--- config.mk ---
export PLATFORM = asap7
export DESIGN_NAME = expr_emit
export DESIGN_NICKNAME = d
export VERILOG_FILES = /design/src/rtl/expr_emit.sv
export SDC_FILE = /design/constraint.sdc
export NUM_CORES = 1
export LEC_CHECK = 0
export BUFFER_PORTS_ARGS = -buffer_cell BUFx2_ASAP7_75t_R
export CORE_AREA = 3 3 18.8 19
export CORNER = BC
export CTS_CLUSTER_SIZE = 25
export DETAILED_ROUTE_END_ITERATION = 10
export DIE_AREA = 0 0 21.8 22
export SLEW_MARGIN = 25
export SYNTH_ARGS = -nofsm -noshare
export SYNTH_HDL_FRONTEND = slang
export SYNTH_SLANG_ARGS = --single-unit
export TNS_END_PERCENT = 20
--- constraint.sdc ---
# times in ps, capacitances in fF
create_clock -name clk -period 710 [get_ports clk]
set_input_delay 35.5 -clock clk [delete_from_list [all_inputs] [get_ports clk]]
set_output_delay 35.5 -clock clk [all_outputs]
set_load 1 [all_outputs]
--- src/rtl/expr_emit.sv ---
// expr_emit: streams an arithmetic expression ("d0 op0 d1 ... d(n-1)") one
// ASCII character at a time over a valid/ready handshake and evaluates it
// with '*' binding tighter than '+', all arithmetic modulo 256.
module expr_emit #(
    parameter int MAX_TERMS = 8
) (
    input  logic                     clk,
    input  logic                     clr,
    input  logic                     start,
    input  logic [3:0]               n_terms,
    input  logic [4*MAX_TERMS-1:0]   digits,
    input  logic [MAX_TERMS-2:0]     ops,
    output logic [7:0]               ch,
    output logic                     ch_valid,
    input  logic                     ch_ready,
    output logic                     busy,
    output logic                     done,
    output logic                     err,
    output logic [7:0]               result
);

    typedef enum logic [2:0] {
        IDLE  = 3'd0,
        DIGIT = 3'd1,
        OP    = 3'd2,
        FIN   = 3'd3,
        ERR   = 3'd4
    } state_t;

    state_t                 state_q, state_d;
    logic [3:0]             n_q, n_d;
    logic [3:0]             idx_q, idx_d;
    logic [4*MAX_TERMS-1:0] digits_q, digits_d;
    logic [MAX_TERMS-2:0]   ops_q, ops_d;
    logic [7:0]             sum_q, sum_d;
    logic [7:0]             prod_q, prod_d;
    logic [7:0]             ch_q, ch_d;
    logic                   ch_valid_q, ch_valid_d;
    logic                   busy_q, busy_d;
    logic                   done_q, done_d;
    logic                   err_q, err_d;
    logic [7:0]             result_q, result_d;

    // Working values for the digit currently being offered.
    logic [3:0]             cur_digit;
    logic [7:0]             prod_mul;
    logic [7:0]             sum_next;
    logic [7:0]             prod_next;

    // Term i of a packed operand vector (terms beyond MAX_TERMS read as 0).
    function automatic logic [3:0] term_at(input logic [4*MAX_TERMS-1:0] d,
                                           input logic [3:0] i);
        logic [3:0] t;
        t = 4'd0;
        for (int k = 0; k < MAX_TERMS; k++) begin
            if (i == 4'(k)) t = d[4*k +: 4];
        end
        return t;
    endfunction

    // Operator bit i (1 = '*', 0 = '+').
    function automatic logic op_at(input logic [MAX_TERMS-2:0] o,
                                   input logic [3:0] i);
        logic b;
        b = 1'b0;
        for (int k = 0; k < MAX_TERMS - 1; k++) begin
            if (i == 4'(k)) b = o[k];
        end
        return b;
    endfunction

    // A request is legal when the count is in range and every used term is a decimal digit.
    function automatic logic req_legal(input logic [3:0] n,
                                       input logic [4*MAX_TERMS-1:0] d);
        logic ok;
        ok = (n != 4'd0) && (n <= 4'(MAX_TERMS));
        for (int k = 0; k < MAX_TERMS; k++) begin
            if ((4'(k) < n) && (d[4*k +: 4] > 4'd9)) ok = 1'b0;
        end
        return ok;
    endfunction

    function automatic logic [7:0] digit_char(input logic [3:0] d);
        return 8'h30 + {4'h0, d};
    endfunction

    function automatic logic [7:0] op_char(input logic is_mul);
        return is_mul ? 8'h2A : 8'h2B;
    endfunction

    // Accumulator update for the digit being transferred: '*' folds into prod,
    // '+' retires prod into sum and starts a new product.
    always_comb begin
        cur_digit = term_at(digits_q, idx_q);
        prod_mul  = prod_q * {4'h0, cur_digit};
        sum_next  = sum_q;
        prod_next = {4'h0, cur_digit};
        if (idx_q == 4'd0) begin
            sum_next  = 8'h00;
            prod_next = {4'h0, cur_digit};
        end else if (op_at(ops_q, idx_q - 4'd1)) begin
            sum_next  = sum_q;
            prod_next = prod_mul;
        end else begin
            sum_next  = sum_q + prod_q;
            prod_next = {4'h0, cur_digit};
        end
    end

    // Next-state and registered-output logic; everything holds unless changed.
    always_comb begin
        state_d    = state_q;
        n_d        = n_q;
        idx_d      = idx_q;
        digits_d   = digits_q;
        ops_d      = ops_q;
        sum_d      = sum_q;
        prod_d     = prod_q;
        ch_d       = ch_q;
        ch_valid_d = ch_valid_q;
        busy_d     = busy_q;
        done_d     = 1'b0;
        err_d      = 1'b0;
        result_d   = result_q;

        unique case (state_q)
            IDLE: begin
                if (start) begin
                    n_d      = n_terms;
                    digits_d = digits;
                    ops_d    = ops;
                    idx_d    = 4'd0;
                    sum_d    = 8'h00;
                    prod_d   = 8'h00;
                    if (req_legal(n_terms, digits)) begin
                        state_d    = DIGIT;
                        busy_d     = 1'b1;
                        ch_valid_d = 1'b1;
                        ch_d       = digit_char(digits[3:0]);
                    end else begin
                        state_d = ERR;
                        err_d   = 1'b1;
                    end
                end
            end
            DIGIT: begin
                if (ch_ready) begin
                    sum_d  = sum_next;
                    prod_d = prod_next;
                    if (idx_q == n_q - 4'd1) begin
                        state_d    = FIN;
                        ch_valid_d = 1'b0;
                        ch_d       = 8'h00;
                        done_d     = 1'b1;
                        result_d   = sum_next + prod_next;
                    end else begin
                        state_d = OP;
                        ch_d    = op_char(op_at(ops_q, idx_q));
                    end
                end
            end
            OP: begin
                if (ch_ready) begin
                    state_d = DIGIT;
                    idx_d   = idx_q + 4'd1;
                    ch_d    = digit_char(term_at(digits_q, idx_q + 4'd1));
                end
            end
            FIN: begin
                state_d = IDLE;
                busy_d  = 1'b0;
            end
            ERR: begin
                state_d = IDLE;
            end
            default: begin
                state_d    = IDLE;
                busy_d     = 1'b0;
                ch_valid_d = 1'b0;
                ch_d       = 8'h00;
            end
        endcase
    end

    // State and output registers; clr clears everything without waiting for clk.
    always_ff @(posedge clk or posedge clr) begin
        if (clr) begin
            state_q    <= IDLE;
            n_q        <= 4'd0;
            idx_q      <= 4'd0;
            digits_q   <= '0;
            ops_q      <= '0;
            sum_q      <= 8'h00;
            prod_q     <= 8'h00;
            ch_q       <= 8'h00;
            ch_valid_q <= 1'b0;
            busy_q     <= 1'b0;
            done_q     <= 1'b0;
            err_q      <= 1'b0;
            result_q   <= 8'h00;
        end else begin
            state_q    <= state_d;
            n_q        <= n_d;
            idx_q      <= idx_d;
            digits_q   <= digits_d;
            ops_q      <= ops_d;
            sum_q      <= sum_d;
            prod_q     <= prod_d;
            ch_q       <= ch_d;
            ch_valid_q <= ch_valid_d;
            busy_q     <= busy_d;
            done_q     <= done_d;
            err_q      <= err_d;
            result_q   <= result_d;
        end
    end

    assign ch       = ch_q;
    assign ch_valid = ch_valid_q;
    assign busy     = busy_q;
    assign done     = done_q;
    assign err      = err_q;
    assign result   = result_q;

endmodule

* After elaboration in Yosys (flattened, before gate mapping)
Index checks and enable logic that the tools add are counted.
Storage, ports and cells: RAM bits 0, ROM bits 0, bits in latches 0, flip-flop bits (word level) 86, input port bits 47, memories 0, logic and storage cells 181
Cells by class: equal/unequal tests 30, shift operators 0, mux-type cells 83, bitwise operators 3, order comparisons 17, reductions and logical operators 27, multiply operators 1, div/mod/pow operators 0, add/subtract/negate cells 7
Operators with widths (number):
- 8-bit two-way mux | 11
- 4-bit two-way mux | 20
- 4-bit by 3-bit equality test with 1-bit output, second input constant | 11
- 1-bit two-way mux | 40
- 4-bit > comparator, second input constant | 8
- 8-bit case mux with 2 select lines | 2
- 8-bit case mux with 4 select lines | 1
- 4-bit by 2-bit equality test with 1-bit output, second input constant | 6
- 8-bit adder | 2
- 3-bit by 4-bit < comparator with 1-bit output, first input constant | 4
- 3-bit AND reduction | 5
- 6-bit by 4-bit adder with 7-bit output, first input constant | 2
- 4-bit by 1-bit equality test with 1-bit output, second input constant | 3
- 4-bit zero test | 3
- 3-bit two-way mux | 4
- 5-bit AND reduction | 2
- 1-bit logical AND | 9
- 3-bit case mux with 3 select lines | 1
- 1-bit by 4-bit < comparator with 1-bit output, first input constant | 2
- 2-bit by 4-bit < comparator with 1-bit output, first input constant | 2
- 8-bit by 4-bit multiplier with 8-bit output | 1
- 2-bit != test, second input constant | 4
- 4-bit case mux with 2 select lines | 1
- 4-bit by 1-bit subtractor with 4-bit output, second input constant | 2
- other kinds (17) | 22

* Longest topological paths before layout
Gate-level depths: netlist (run 1).
depth in word-level cells 15, depth in mapped cells 24

* Least setup slack after synthesis (run 1)
OpenSTA, ideal clock, no wires.
kind register to register, start point register idx_q[1], end point register result_q[7], in the netlist result[7], stages on the path, launching flop included 24, library setup time 14.7 ps, data required time 695.3 ps, data arrival time 552.5 ps, clock period less this slack 567.3 ps, setup slack 142.7 ps, cell sequence DFFASRHQNx1 BUFx3 BUFx3 AO21x1 AO221x1 AND3x1 NOR2x1 XNOR2x2 XNOR2x2 FAx1 FAx1 INVx1 FAx1 INVx1 FAx1 INVx1 FAx1 XOR2x2 XNOR2x2 XNOR2x2 XNOR2x2 XNOR2x2 AND3x1 OA31x2
Between the ends: longest elaborated chain between the ends 13, elaborated cells on any way between the ends 40, classes of those cells 2 x add/sub; 1 x mul; 14 x eq/ne; 20 x mux; 3 x reduce/logical
Ends and longest elaborated chain:
- start: declaration | RTL line 32 | logic [3:0] idx_q, idx_d;
- start signal: assignment | RTL line 204 | idx_q <= idx_d;
- 4-bit zero test or 4-bit by 1-bit subtractor with 4-bit output (tied branches) | RTL line 56, 98, 101
- 4-bit two-way mux or 4-bit zero test (tied branches) | RTL line 56, 67
- 4-bit two-way mux or 1-bit two-way mux (tied branches) (7 in series) | RTL line 56, 67
- 8-bit by 4-bit multiplier with 8-bit output or 1-bit two-way mux (tied branches) | RTL line 95, 98
- 8-bit two-way mux | RTL line 101 | end else if (op_at(ops_q, idx_q - 4'd1)) begin
- 8-bit two-way mux | RTL line 98 | if (idx_q == 4'd0) begin
- 8-bit adder | RTL line 155 | result_d = sum_next + prod_next;
- end signal: assignment | RTL line 214 | result_q <= result_d;
- end: declaration | RTL line 42 | logic [7:0] result_q, result_d;
Parallel ways exist; a longest one is shown, timed or not. The select of a mux whose other input is x is not followed. A chain may end at the register's enable or synchronous reset.

* Worst setup path after layout (run 1)
Same ends and word-level chain as after synthesis.

==> results of run 1 <==
[metrics by stage]
stage | hold slack, ps | setup WS, ps | power (mW) | util, %
2_1_floorplan | 36.99 | 142.7 | 0.5375 | -
3_3_place_gp | 41.19 | 96.84 | 0.5835 | 39.01
3_5_place_dp | 40.82 | 91.10 | 0.5843 | 39.01
4_1_cts | 0.4829 | 86.23 | 0.6949 | 40.79
5_1_grt | 0.05294 | 61.01 | 0.7185 | 40.79
6_report | 2.062 | 87.11 | 0.6907 | 40.79
[cell families (layout without fill, tap and decap cells)]
logic type | count (synthesis) | after routing
flip-flops | 84 | 84
AO/OA/AOI/OAI | 210 | 210
AND/OR/NAND/NOR | 190 | 190
adder cells (fa/ha/maj) | 24 | 24
buffers and inverters | 118 | 197
other | 2 | 86
XOR/XNOR | 20 | 20
[per-layer routing]
layer  routed length [um]  part of all wire (%)  GRT usage, %  vias up
M1                      -                     -             -     2397
M2                    765                    37         11.37     3671
M3                   1006                    49         10.19      390
M7                      0                     0             0        -
M4                    219                    11         2.047       56
M6                      2                 0.096             0        0
M5                     80                   3.9         1.807        4
[synth_stat cells (15+ instances only)]
master       number  area (um^2)
DFFASRHQNx1      84        31.84
INVx1            71        3.106
NAND2x1          68        5.949
OA21x2           61        6.226
AO21x1           47        4.112
BUFx2            31        2.260
AND2x2           29        2.537
NOR2x1           28        2.449
OA211x2          23        2.683
FAx1             22        4.491
AND3x1           19        1.662
OR3x1            17        1.487
AOI21x1          15        1.750
[registers in the layout (all words and copies together) (netlist names), 3 cells and up]
signal,count
ops_q,7
state_q,3
digits_q,32
prod_q,8
n_q,4
idx_q,4
ch,6
sum_q,8
result,8
[worst paths after layout]
path | from | end | depth (start not counted)
min reg2reg | digits_q[12] | digits_q[12] | 1
min | n_terms[1] | n_q[1] | 2
min in group asynchronous | clr | ops_q[4] | 2
max | idx_q[1] | result[7] | 22
max reg2reg | idx_q[1] | result[7] | 22
max in group asynchronous | clr | digits_q[19] | 3
[power by group through the flow]
stage	clock, mW	combinational, mW	sequential (mW)
floorplan	0	0.279	0.259
global placement	0	0.304	0.279
detailed placement	0	0.306	0.278
CTS	0.110	0.311	0.273
global route	0.115	0.326	0.277
finish	0.108	0.309	0.273
[what timing repair did]
item | in CTS | in global routing
endpoints found under the setup margin | 0 | 0
hold buffers | 39 | 0
endpoints found under the hold margin | 39 | 0
setup buffers | 0 | 0
[critical path: cells and delay by family (launching register included)]
kind | cells | cell delay [ps]
adders and majority gates | 5 | 126
DFF | 1 | 63
buffers and inverters | 4 | 78
xor gates and xnor gates | 7 | 175
and+or+nand+nor | 3 | 70
AOI/OAI and AO/OA | 3 | 93
[cell type report]
type / instances / area (um^2)
clock inverter: 6 / 0.5686
tie: 86 / 3.762
multi-input combinational: 444 / 48.97
tap: 116 / 3.383
timing repair buffer: 108 / 7.946
sequential: 84 / 31.84
inverter: 73 / 3.266
fill: 1302 / 146.2
clock buffer: 10 / 0.9914
==> metrics.md, run 1 <==
| Metric | Value |
|---|---|
| RD Place Congestion | `0.5869` |
| Max VDD drop | `1.425 mV` |
| P&R area growth vs syn | `14.71%` |
| Routed wire length | `2074 um` |
| Die Wd | `21.80 um` |
| Design area | `100.7 um^2` |
| Total GRT Usage | `5.213%` |
| Root buf cell | `BUFx4` |
| Die Ht | `22 um` |
| Minimum clock period | `622.9 ps` |
| Type of the worst min-delay path | `primary input to flip-flop` |
| Worst setup EP type | `flip-flop` |
| Worst Skew | `4.418 ps` |
| Mapped Cells | `648` |
| CTS HTree Levels | `3` |
| Pwr/cell area | `6857 nW/um^2` |
| Via count | `6518` |
| Drt drc | `0` |
| Period utilization | `87.73%` |
| Vias per cell | `7.031` |
| Simple-Gate Fraction of Synth Area | `19.64%` |
| Critical Path Start Type | `flip-flop` |
| Commonest non-fill, non-tap cells in the layout | `104 x BUFx2, 84 x DFFASRHQNx1, 84 x TIEHIx1, 70 x INVx1, 67 x NAND2x1` |
| Maximum number of pins on one net before global-route repair | `59` |
| Final hold vios | `0` |
| Cell Count Post-Placement | `872` |
| Seq pwr share | `39.5%` |
| Synth Flop Type | `DFFASRHQNx1` |
| Status | `completed` |
| Register area share after synthesis | `36.26%` |
| # rows | `58` |
| CTS tree | `built` |
| Adder-cell area share of the yosys netlist | `5.413%` |
| CTS Sinks | `84` |
| Cell variety after synth | `45` |
| RSZ-0062 raised after global routing | `no` |
| Clock-pin slew on the worst setup and hold paths | `22 ps` |
| First-pass GRT wire length | `3236 um` |
| # port buffers | `64` |
| Crit path largest cell delay | `63 ps` |
| Synthesized area per cell | `0.1355 um^2` |
| DRT iter0 DRCs | `130` |
| Largest family of logic cells by synthesized area | `compound AO/OA/AOI/OAI gates` |
| MaxCap Viol Count | `0` |
| Max frequency | `1605 MHz` |
| Worst-Margin Slew | `218.0 ps` |
| # diodes | `0` |
| CORE AREA | `246.9 um^2` |
| Post-DRT Antenna Nets | `0` |
| First drt pass iteration count | `4` |
| Post-CTS sizing | `0` |
| Detailed placement HPWL | `1591 um` |
| Crit path DAT | `659 ps` |
| Max Slew Vio Count | `0` |
| Most used cell, CP | `XNOR2x2` |
| Lkg Pwr | `53.92 nW` |
| Clock power share | `15.7%` |
| I/O pins | `67` |
| Finished Layout Cells | `927` |
| Starting Density | `35.56%` |
| Complex-gate fraction of the synthesized area | `26.98%` |
| Crit path cell chain | `BUFx3, OR2x2, OA33x2, OA211x2, NOR2x1, XNOR2x2, XNOR2x2, FAx1, FAx1, INVx1, FAx1, INVx1, FAx1, INVx1, FAx1, XOR2x2, XNOR2x2, XNOR2x2, XNOR2x2, XNOR2x2, AND3x1, OA31x2` |
| Switching portion of total power | `40.06%` |
| Share of post-route cells with drive strength above 1 | `35.64%` |
| Max_slew headroom | `31.88%` |
| P_int | `0.4139 mW` |
| Num CTS Buffers | `9` |
| Drt wl/cell | `2.237 um` |
| FF-to-FF setup slack | `87 ps` |
| Yosys reg bits | `84` |
| # setup viols final | `0` |
| Required time worst endpoint | `746 ps` |
| Crit Path Max Fanout | `27` |
| Ys async rst share | `100.0%` |
| Commonest non-fill, non-tap cell in the layout | `BUFx2` |
| XOR/XNOR Fraction of Synth Area | `3.669%` |
| Fin nets | `875` |
| Worst-Skew Late Latency | `50 ps` |
| GR Overflow Total | `0` |
| CTS Buffer Depth | `2` |
| Synth warn | `1` |
| Die ar. | `479.6 um^2` |
| Comb pwr share | `44.8%` |
| CP Class | `flip-flop to flip-flop` |
| Area post-placement | `96.33 um^2` |
| P_sw | `0.2767 mW` |
| Vias in the first global route | `5989` |
| Slowest-stage cell, CP | `DFFASRHQNx1` |
| Post-Synthesis Cell Area | `87.82 um^2` |
| Setup TNS | `0 ps` |
Power figures use the tool's default switching activity.
==> run 2, diff against run 1 <==
--- a/config.mk
+++ b/config.mk
@@ -5,12 +5,13 @@
 export SDC_FILE = /design/constraint.sdc
 export NUM_CORES = 1
 export LEC_CHECK = 0
+export ABC_AREA = 1
 export BUFFER_PORTS_ARGS = -buffer_cell BUFx2_ASAP7_75t_R
-export CORE_AREA = 3 3 18.8 19
+export CORE_AREA = 3 3 18.9 19.1
 export CORNER = BC
 export CTS_CLUSTER_SIZE = 25
 export DETAILED_ROUTE_END_ITERATION = 10
-export DIE_AREA = 0 0 21.8 22
+export DIE_AREA = 0 0 21.9 22.1
 export SLEW_MARGIN = 25
 export SYNTH_ARGS = -nofsm -noshare
 export SYNTH_HDL_FRONTEND = slang
==> run 2 against run 1 <==
Setup slack got worse by 1.5 ps. Sequential cell count did not move. Combinational power rose by 130%. Die area rose by 0.92%. Largest cell class unchanged. Utilization rose by 0.67 points. First-iteration DRC count rose by 36%. Largest power group unchanged. Critical endpoint unchanged. Critical path type unchanged. Register-to-register slack barely moved. Global-route usage fell by 0.095 points. Sequential power rose by 31%.
==> metrics.md, run 2 <==
| Metric | Value |
|---|---|
| Status | `completed (unchanged)` |
| Vias per cell | `6.479 (was 7.031)` |
| Die Ht | `22.10 um (was 22 um)` |
| Starting Density | `36.12% (was 35.56%)` |
| Worst-Margin Slew | `180.8 ps (was 218.0 ps)` |
| Crit path largest cell delay | `72 ps (was 63 ps)` |
| Share of post-route cells with drive strength above 1 | `26.89% (was 35.64%)` |
| # diodes | `0 (unchanged)` |
| Cell variety after synth | `40 (was 45)` |
| Worst-Skew Late Latency | `50 ps (about the same)` |
| # setup viols final | `0 (unchanged)` |
| # rows | `58 (unchanged)` |
| Setup TNS | `0 ps (unchanged)` |
| Vias in the first global route | `5731 (was 5989)` |
| First-pass GRT wire length | `3125 um (was 3236 um)` |
| P_int | `0.6211 mW (was 0.4139 mW)` |
| Post-Synthesis Cell Area | `89.80 um^2 (was 87.82 um^2)` |
| CTS tree | `built (unchanged)` |
| Fin nets | `923 (was 875)` |
| GR Overflow Total | `0 (unchanged)` |
| Worst Skew | `4.243 ps (was 4.418 ps)` |
| Synthesized area per cell | `0.1296 um^2 (was 0.1355 um^2)` |
| M2 Resource Use GR | `11.70% (was 11.37%)` |
| Synth top area cells | `DFFASRHQNx1 35%, NAND2x1 7.7%, NOR2x1 7.3% (was DFFASRHQNx1 36%, OA21x2 7.1%, NAND2x1 6.8%)` |
| Root buf cell | `BUFx4 (unchanged)` |
| Detailed placement HPWL | `1650 um (was 1591 um)` |
| Ys async rst share | `100.0% (unchanged)` |
| Period utilization | `87.94% (was 87.73%)` |
| Area leader, netlist | `DFFASRHQNx1 (unchanged)` |
| Most common cell in the synthesized netlist | `INVx1 (was DFFASRHQNx1)` |
| Routed wire length | `2041 um (was 2074 um)` |
| Synth cell count leaders | `116 x INVx1, 84 x DFFASRHQNx1, 79 x NAND2x1 (was 84 x DFFASRHQNx1, 71 x INVx1, 68 x NAND2x1)` |
| Switching portion of total power | `47.55% (was 40.06%)` |
| Synth Flop Type | `DFFASRHQNx1 (unchanged)` |
| Worst Setup SP | `idx_q[0] (was idx_q[1])` |
| Num CTS Buffers | `9 (unchanged)` |
| Clock power share | `9.3% (was 15.7%)` |
| Setup bufs post-CTS | `0 (unchanged)` |
| Area of the multi-input gates | `50.34 um^2 (was 48.97 um^2)` |
| Global routing M4 resource utilization | `2.575% (was 2.047%)` |
| Minimum clock period | `624.3 ps (was 622.9 ps)` |
| Worst setup EP type | `flip-flop (unchanged)` |
| Mapped Cells | `693 (was 648)` |
| Die ar. | `484.0 um^2 (was 479.6 um^2)` |
| FF-to-FF setup slack | `86 ps (was 87 ps)` |
| CP Class | `flip-flop to flip-flop (unchanged)` |
| Max frequency | `1602 MHz (was 1605 MHz)` |
| Hold WS | `1.383 ps (was 2.062 ps)` |
| Maximum number of pins on one net before global-route repair | `56 (was 59)` |
| Post-synth top area share | `35.46% (was 36.26%)` |
| Commonest non-fill, non-tap cell in the layout | `INVx1 (was BUFx2)` |
| MaxCap Viol Count | `0 (unchanged)` |
| Post-CTS sizing | `0 (unchanged)` |
| Clock-pin slew on the worst setup and hold paths | `21 ps (was 22 ps)` |
| P_sw | `0.5630 mW (was 0.2767 mW)` |
| Critical Path Start Type | `flip-flop (unchanged)` |
| Max VDD drop | `2.891 mV (was 1.425 mV)` |
| Slowest-stage cell, CP | `DFFASRHQNx1 (unchanged)` |
| Type of the worst min-delay path | `primary input to async pin (was primary input to flip-flop)` |
| Final hold vios | `0 (unchanged)` |
| Synth warn | `1 (unchanged)` |
| Max Slew Vio Count | `0 (unchanged)` |
| Most used cell, CP | `FAx1 (was XNOR2x2)` |
| Comb pwr share | `60.6% (was 44.8%)` |
| Required time worst endpoint | `745 ps (was 746 ps)` |
| Max reg flops | `32 (unchanged)` |
| DRT iter0 DRCs | `177 (was 130)` |
| Reg-to-Reg Start | `idx_q[0] (was idx_q[1])` |
| Crit path DAT | `660 ps (was 659 ps)` |
| I/O pins | `67 (unchanged)` |
| Die Wd | `21.90 um (was 21.80 um)` |
| RSZ-0062 raised after global routing | `no (unchanged)` |
| Lkg Pwr | `52.22 nW (was 53.92 nW)` |
| Seq pwr share | `30.1% (was 39.5%)` |
| Pwr/cell area | `11490 nW/um^2 (was 6857 nW/um^2)` |
| CORE AREA | `248.6 um^2 (was 246.9 um^2)` |
| Reg area | `31.84 um^2 (unchanged)` |
| GR peak layer | `M2 (unchanged)` |
| Via count | `6317 (was 6518)` |
| Hold buffer count at cts | `23 (was 39)` |
| # port buffers | `64 (unchanged)` |
| Drt drc | `0 (unchanged)` |
| Max_slew headroom | `43.49% (was 31.88%)` |
| Yosys reg bits | `84 (unchanged)` |
| M3 GRT Util | `9.530% (was 10.19%)` |
| P&R area growth vs syn | `14.81% (was 14.71%)` |
| Drt wl/cell | `2.093 um (was 2.237 um)` |
| Post-DRT Antenna Nets | `0 (unchanged)` |
| CTS HTree Levels | `3 (unchanged)` |
| Register area share after synthesis | `35.46% (was 36.26%)` |
| Crit path cell chain | `NAND2x2, NOR2x1, NAND2x1, OAI21x1, NOR3x1, NAND2x1, NAND2x1, XNOR2x2, XOR2x2, FAx1, FAx1, INVx1, FAx1, INVx1, FAx1, INVx1, FAx1, NAND2x1, FAx1, XOR2x2, INVx1, AOI21x1, OAI21x1, NAND2x1 (was BUFx3, OR2x2, OA33x2, OA211x2, NOR2x1, XNOR2x2, XNOR2x2, FAx1, FAx1, INVx1, FAx1, INVx1, FAx1, INVx1, FAx1, XOR2x2, XNOR2x2, XNOR2x2, XNOR2x2, XNOR2x2, AND3x1, OA31x2)` |
| CTS Sinks | `84 (unchanged)` |
| First drt pass iteration count | `4 (unchanged)` |
| Reg with most FFs | `digits_q (unchanged)` |
| Total GRT Usage | `5.118% (was 5.213%)` |
| RD Place Congestion | `0.5772 (was 0.5869)` |
| # fillers | `1304 (was 1302)` |
| Crit Path Max Fanout | `13 (was 27)` |
| CTS Buffer Depth | `2 (unchanged)` |
| Commonest non-fill, non-tap cells in the layout | `115 x INVx1, 90 x BUFx2, 84 x DFFASRHQNx1, 84 x TIEHIx1, 78 x NAND2x1 (was 104 x BUFx2, 84 x DFFASRHQNx1, 84 x TIEHIx1, 70 x INVx1, 67 x NAND2x1)` |
run 2: through the flow:
step | area (um^2) | setup slack, ps | instances | total power [mW] | utilization (%)
finish | 103.1 | 85.65 | 975 | 1.184 | 41.47
global route | 103.1 | 58.28 | 975 | 1.236 | 41.47
CTS | 102.9 | 85.67 | 973 | 1.191 | 41.41
detailed placement | 99.67 | 90.56 | 934 | 1.080 | 40.09
global placement | 99.67 | 99.10 | 934 | 1.078 | 40.09
floorplan | 93.47 | 159.2 | 777 | 0.9911 | -
run 2: logic make-up after synthesis:
group / Yosys count / share of synthesized area (%)
XOR/XNOR: 19 / 3.426
other: 2 / 0.09742
flip-flops: 84 / 35.46
AND/OR/NAND/NOR: 241 / 25.69
adder cells (fa/ha/maj): 22 / 5.001
buffers and inverters: 147 / 8.443
AO/OA/AOI/OAI: 178 / 21.89
run 2: final timing paths:
kind                              to  depth (start not counted)
max                        result[7]                         24
min                         ch_valid                          2
max reg2reg                result[7]                         24
min reg2reg                    ch[5]                          1
max in group asynchronous  prod_q[5]                          3
min in group clk            ops_q[0]                          3
run 2: critical path, delay by kind of cell (launching register included):
kind            cells  cell delay [ps]
simple gates        8              189
fa+ha+maj           6              180
xor+xnor            3               85
flops               1               72
buf+inv             4               47
compound gates      3               31
run 2: area by class of cell:
class,count,area share (%)
multi-input cells,460,48.83
flip-flops and latches,84,30.89
repair buffers,91,6.463
inverters,122,5.332
tie cells,86,3.649
well taps,116,3.281
clock buffers,11,1.131
clock inverters,5,0.4243
run 2: power groups by stage:
stage          Combinational [mW]  Sequential, mW  Clock (mW)
2_1_floorplan               0.651           0.340           0
3_3_place_gp                0.716           0.362           0
3_5_place_dp                0.718           0.362           0
4_1_cts                     0.723           0.357       0.112
5_1_grt                     0.757           0.362       0.116
6_report                    0.718           0.357       0.110
run 2: layer usage:
metal / vias up / wire [um]
M7: - / 0
M6: 0 / 0
M5: 0 / 58
M4: 42 / 233
M3: 279 / 941
M2: 3576 / 807
M1: 2420 / -
==> run 3, diff against run 2 <==
--- a/config.mk
+++ b/config.mk
@@ -12,6 +12,8 @@
 export CTS_CLUSTER_SIZE = 25
 export DETAILED_ROUTE_END_ITERATION = 10
 export DIE_AREA = 0 0 21.9 22.1
+export PLACE_DENSITY_LB_ADDON = 0.05
+export RECOVER_POWER = 100
 export SLEW_MARGIN = 25
 export SYNTH_ARGS = -nofsm -noshare
 export SYNTH_HDL_FRONTEND = slang
==> run 3 against run 2 <==
Hold slack improved by 1.8 ps. Sequential share of layout area is 0.091 points lower. Cell count shrank 0.10%. Utilization increased by 0.12 points. Design area rose by 0.30%. Critical endpoint unchanged. Largest power group unchanged. Maximum frequency shrank 4.3%.
==> metrics.md, run 3 (synthesis gave the netlist of run 2 again) <==
| Metric | Value |
|---|---|
| Status | `completed (unchanged)` |
| CTS Buffer Depth | `2 (unchanged)` |
| DRT iter0 DRCs | `162 (was 177)` |
| Setup bufs post-CTS | `0 (unchanged)` |
| # port buffers | `64 (unchanged)` |
| P_int | `0.6485 mW (was 0.6211 mW)` |
| Period utilization | `91.88% (was 87.94%)` |
| Worst-Skew Late Latency | `51 ps (was 50 ps)` |
| Max_slew headroom | `6.934% (was 43.49%)` |
| Clock-pin slew on the worst setup and hold paths | `21 ps (about the same)` |
| Commonest non-fill, non-tap cell in the layout | `INVx1 (unchanged)` |
| Hold buffer count at cts | `23 (unchanged)` |
| Reg-to-reg endpoint | `result[7] (unchanged)` |
| Routed wire length | `2229 um (was 2041 um)` |
| Comb pwr share | `59.5% (was 60.6%)` |
| Worst Skew | `4.720 ps (was 4.243 ps)` |
| Finished Layout Cells | `974 (was 975)` |
| Pwr/cell area | `11750 nW/um^2 (was 11490 nW/um^2)` |
| Share of post-route cells with drive strength above 1 | `26.11% (was 26.89%)` |
| Reg2Reg Depth | `24 (unchanged)` |
| Die ar. | `484.0 um^2 (unchanged)` |
| MaxCap Viol Count | `0 (unchanged)` |
| Type of the worst min-delay path | `primary input to flip-flop (was primary input to async pin)` |
| Via count | `6400 (was 6317)` |
| Setup TNS | `0 ps (unchanged)` |
| Drt wl/cell | `2.289 um (was 2.093 um)` |
| Starting Density | `36.12% (unchanged)` |
| RSZ-0062 raised after global routing | `no (unchanged)` |
| CTS Sinks | `84 (unchanged)` |
| Root buf cell | `BUFx4 (unchanged)` |
| Vias per cell | `6.571 (was 6.479)` |
| Crit path cell chain | `NAND2x1, NOR2x1, NAND2x1, OAI21x1, NOR3x1, NAND2x1, NAND2x1, XNOR2x2, XOR2x2, FAx1, FAx1, INVx1, FAx1, INVx1, FAx1, INVx1, FAx1, NAND2x1, FAx1, XOR2x2, INVx1, AOI21x1, OAI21x1, NAND2x1 (was NAND2x2, NOR2x1, NAND2x1, OAI21x1, NOR3x1, NAND2x1, NAND2x1, XNOR2x2, XOR2x2, FAx1, FAx1, INVx1, FAx1, INVx1, FAx1, INVx1, FAx1, NAND2x1, FAx1, XOR2x2, INVx1, AOI21x1, OAI21x1, NAND2x1)` |
| Crit path DAT | `688 ps (was 660 ps)` |
| Worst setup EP type | `flip-flop (unchanged)` |
| GR Overflow Total | `0 (unchanged)` |
| # diodes | `0 (unchanged)` |
| Reg-to-Reg Start | `idx_q[0] (unchanged)` |
| Slowest-stage cell, CP | `DFFASRHQNx1 (unchanged)` |
| First drt pass iteration count | `4 (unchanged)` |
| Minimum clock period | `652.4 ps (was 624.3 ps)` |
| Max VDD drop | `2.608 mV (was 2.891 mV)` |
| Vias in the first global route | `6023 (was 5731)` |
| Hold EP | `n_q[3]` |
| Num CTS Buffers | `9 (unchanged)` |
| Commonest non-fill, non-tap cells in the layout | `117 x INVx1, 90 x BUFx2, 84 x DFFASRHQNx1, 84 x TIEHIx1, 81 x NAND2x1 (was 115 x INVx1, 90 x BUFx2, 84 x DFFASRHQNx1, 84 x TIEHIx1, 78 x NAND2x1)` |
| Die Ht | `22.10 um (unchanged)` |
| Hold depth | `2` |
| Drt drc | `0 (unchanged)` |
| Cell Count Post-Placement | `934 (unchanged)` |
| # rows | `58 (unchanged)` |
| Worst Setup SP | `idx_q[0] (unchanged)` |
| Crit Path Max Fanout | `13 (unchanged)` |
| Crit path largest cell delay | `70 ps (was 72 ps)` |
| P&R area growth vs syn | `15.15% (was 14.81%)` |
| Post-DRT Antenna Nets | `0 (unchanged)` |
| Required time worst endpoint | `745 ps (about the same)` |
| CORE AREA | `248.6 um^2 (unchanged)` |
| Max frequency | `1533 MHz (was 1602 MHz)` |
| P_sw | `0.5666 mW (was 0.5630 mW)` |
| Critical Path Start Type | `flip-flop (unchanged)` |
| Worst-Margin Slew | `297.8 ps (was 180.8 ps)` |
| Detailed placement HPWL | `1813 um (was 1650 um)` |
| Clock power share | `11.2% (was 9.3%)` |
| Max Slew Vio Count | `0 (unchanged)` |
| CP Buf/Inv Count | `4 (unchanged)` |
| Maximum number of pins on one net before global-route repair | `44 (was 56)` |
| # setup viols final | `0 (unchanged)` |
| FF-to-FF setup slack | `58 ps (was 86 ps)` |
| Switching portion of total power | `46.63% (was 47.55%)` |
| Die Wd | `21.90 um (unchanged)` |
| CTS tree | `built (unchanged)` |
| Reg with most FFs | `digits_q (unchanged)` |
| I/O pins | `67 (unchanged)` |
| Worst Min Path Start | `n_terms[3]` |
| Seq pwr share | `29.3% (was 30.1%)` |
| Lkg Pwr | `52.32 nW (was 52.22 nW)` |
| CP Class | `flip-flop to flip-flop (unchanged)` |
| First-pass GRT wire length | `3394 um (was 3125 um)` |
| Hold WS | `3.183 ps (was 1.383 ps)` |
| RD Place Congestion | `0.5584 (was 0.5772)` |
| Total GRT Usage | `5.577% (was 5.118%)` |
| Fin nets | `922 (was 923)` |
| Max reg flops | `32 (unchanged)` |
| Final hold vios | `0 (unchanged)` |
| Post-CTS sizing | `0 (unchanged)` |
| Largest delay share family, worst path | `simple AND/OR/NAND/NOR gates (unchanged)` |
| CTS HTree Levels | `3 (unchanged)` |
==> run 3: worst reg2reg max path: cells and delay by family, from the launching register on <==
kind / cells / stage delay (ps)
flip-flops: 1 / 70
adder cells (fa/ha/maj): 6 / 184
AND/OR/NAND/NOR: 8 / 219
buffers and inverters: 4 / 48
AO/OA/AOI/OAI: 3 / 32
XOR/XNOR: 3 / 85
==> run 3: metrics by stage <==
step	utilization, %	worst slack [ps]	total power [mW]	instance area [um^2]
2_1_floorplan	-	159.2	0.9911	93.47
3_3_place_gp	40.09	95.36	1.085	99.67
3_5_place_dp	40.09	87.73	1.088	99.67
4_1_cts	41.68	80.82	1.225	103.6
5_1_grt	41.59	28.62	1.267	103.4
6_report	41.59	57.62	1.215	103.4
==> run 3: layer usage <==
layer  routed length [um]  global-route usage (%)  vias to the layer above  share of wire, %
M3                   1081                   11.21                      254                48
M5                     79                   1.755                        0               3.5
M1                      -                       -                     2418                 -
M4                    191                   2.130                       49               8.6
M6                      0                       0                        0                 0
M2                    877                   12.04                     3679                39
M7                      0                       0                        -                 0
==> run 3: final cells by class <==
cell class                 instances  area [um^2]
tap                              116        3.383
tie                               86        3.762
sequential                        84        31.84
multi-input combinational        460        50.11
clock buffer                      13        1.793
inverter                         122        5.468
fill                            1315        145.2
clock inverter                     3       0.4811
timing repair buffer              90        6.561
==> run 3: power groups by stage <==
stage,clock (mW),sequential [mW],combinational (mW)
after floorplan,0,0.340,0.651
after detailed placement,0,0.363,0.725
after global routing,0.143,0.362,0.763
final,0.136,0.356,0.723
after CTS,0.138,0.357,0.729
after global placement,0,0.363,0.722
==> run 3: worst max path at each step <==
stage | end | slack (ps) | cells past startpoint
finish | result[7] | 58 | 24
global route | result[7] | 29 | 24
CTS | result[7] | 81 | 24
detailed placement | result[7] | 88 | 24
global placement | result[7] | 95 | 24
floorplan | result[7] | 159 | 26
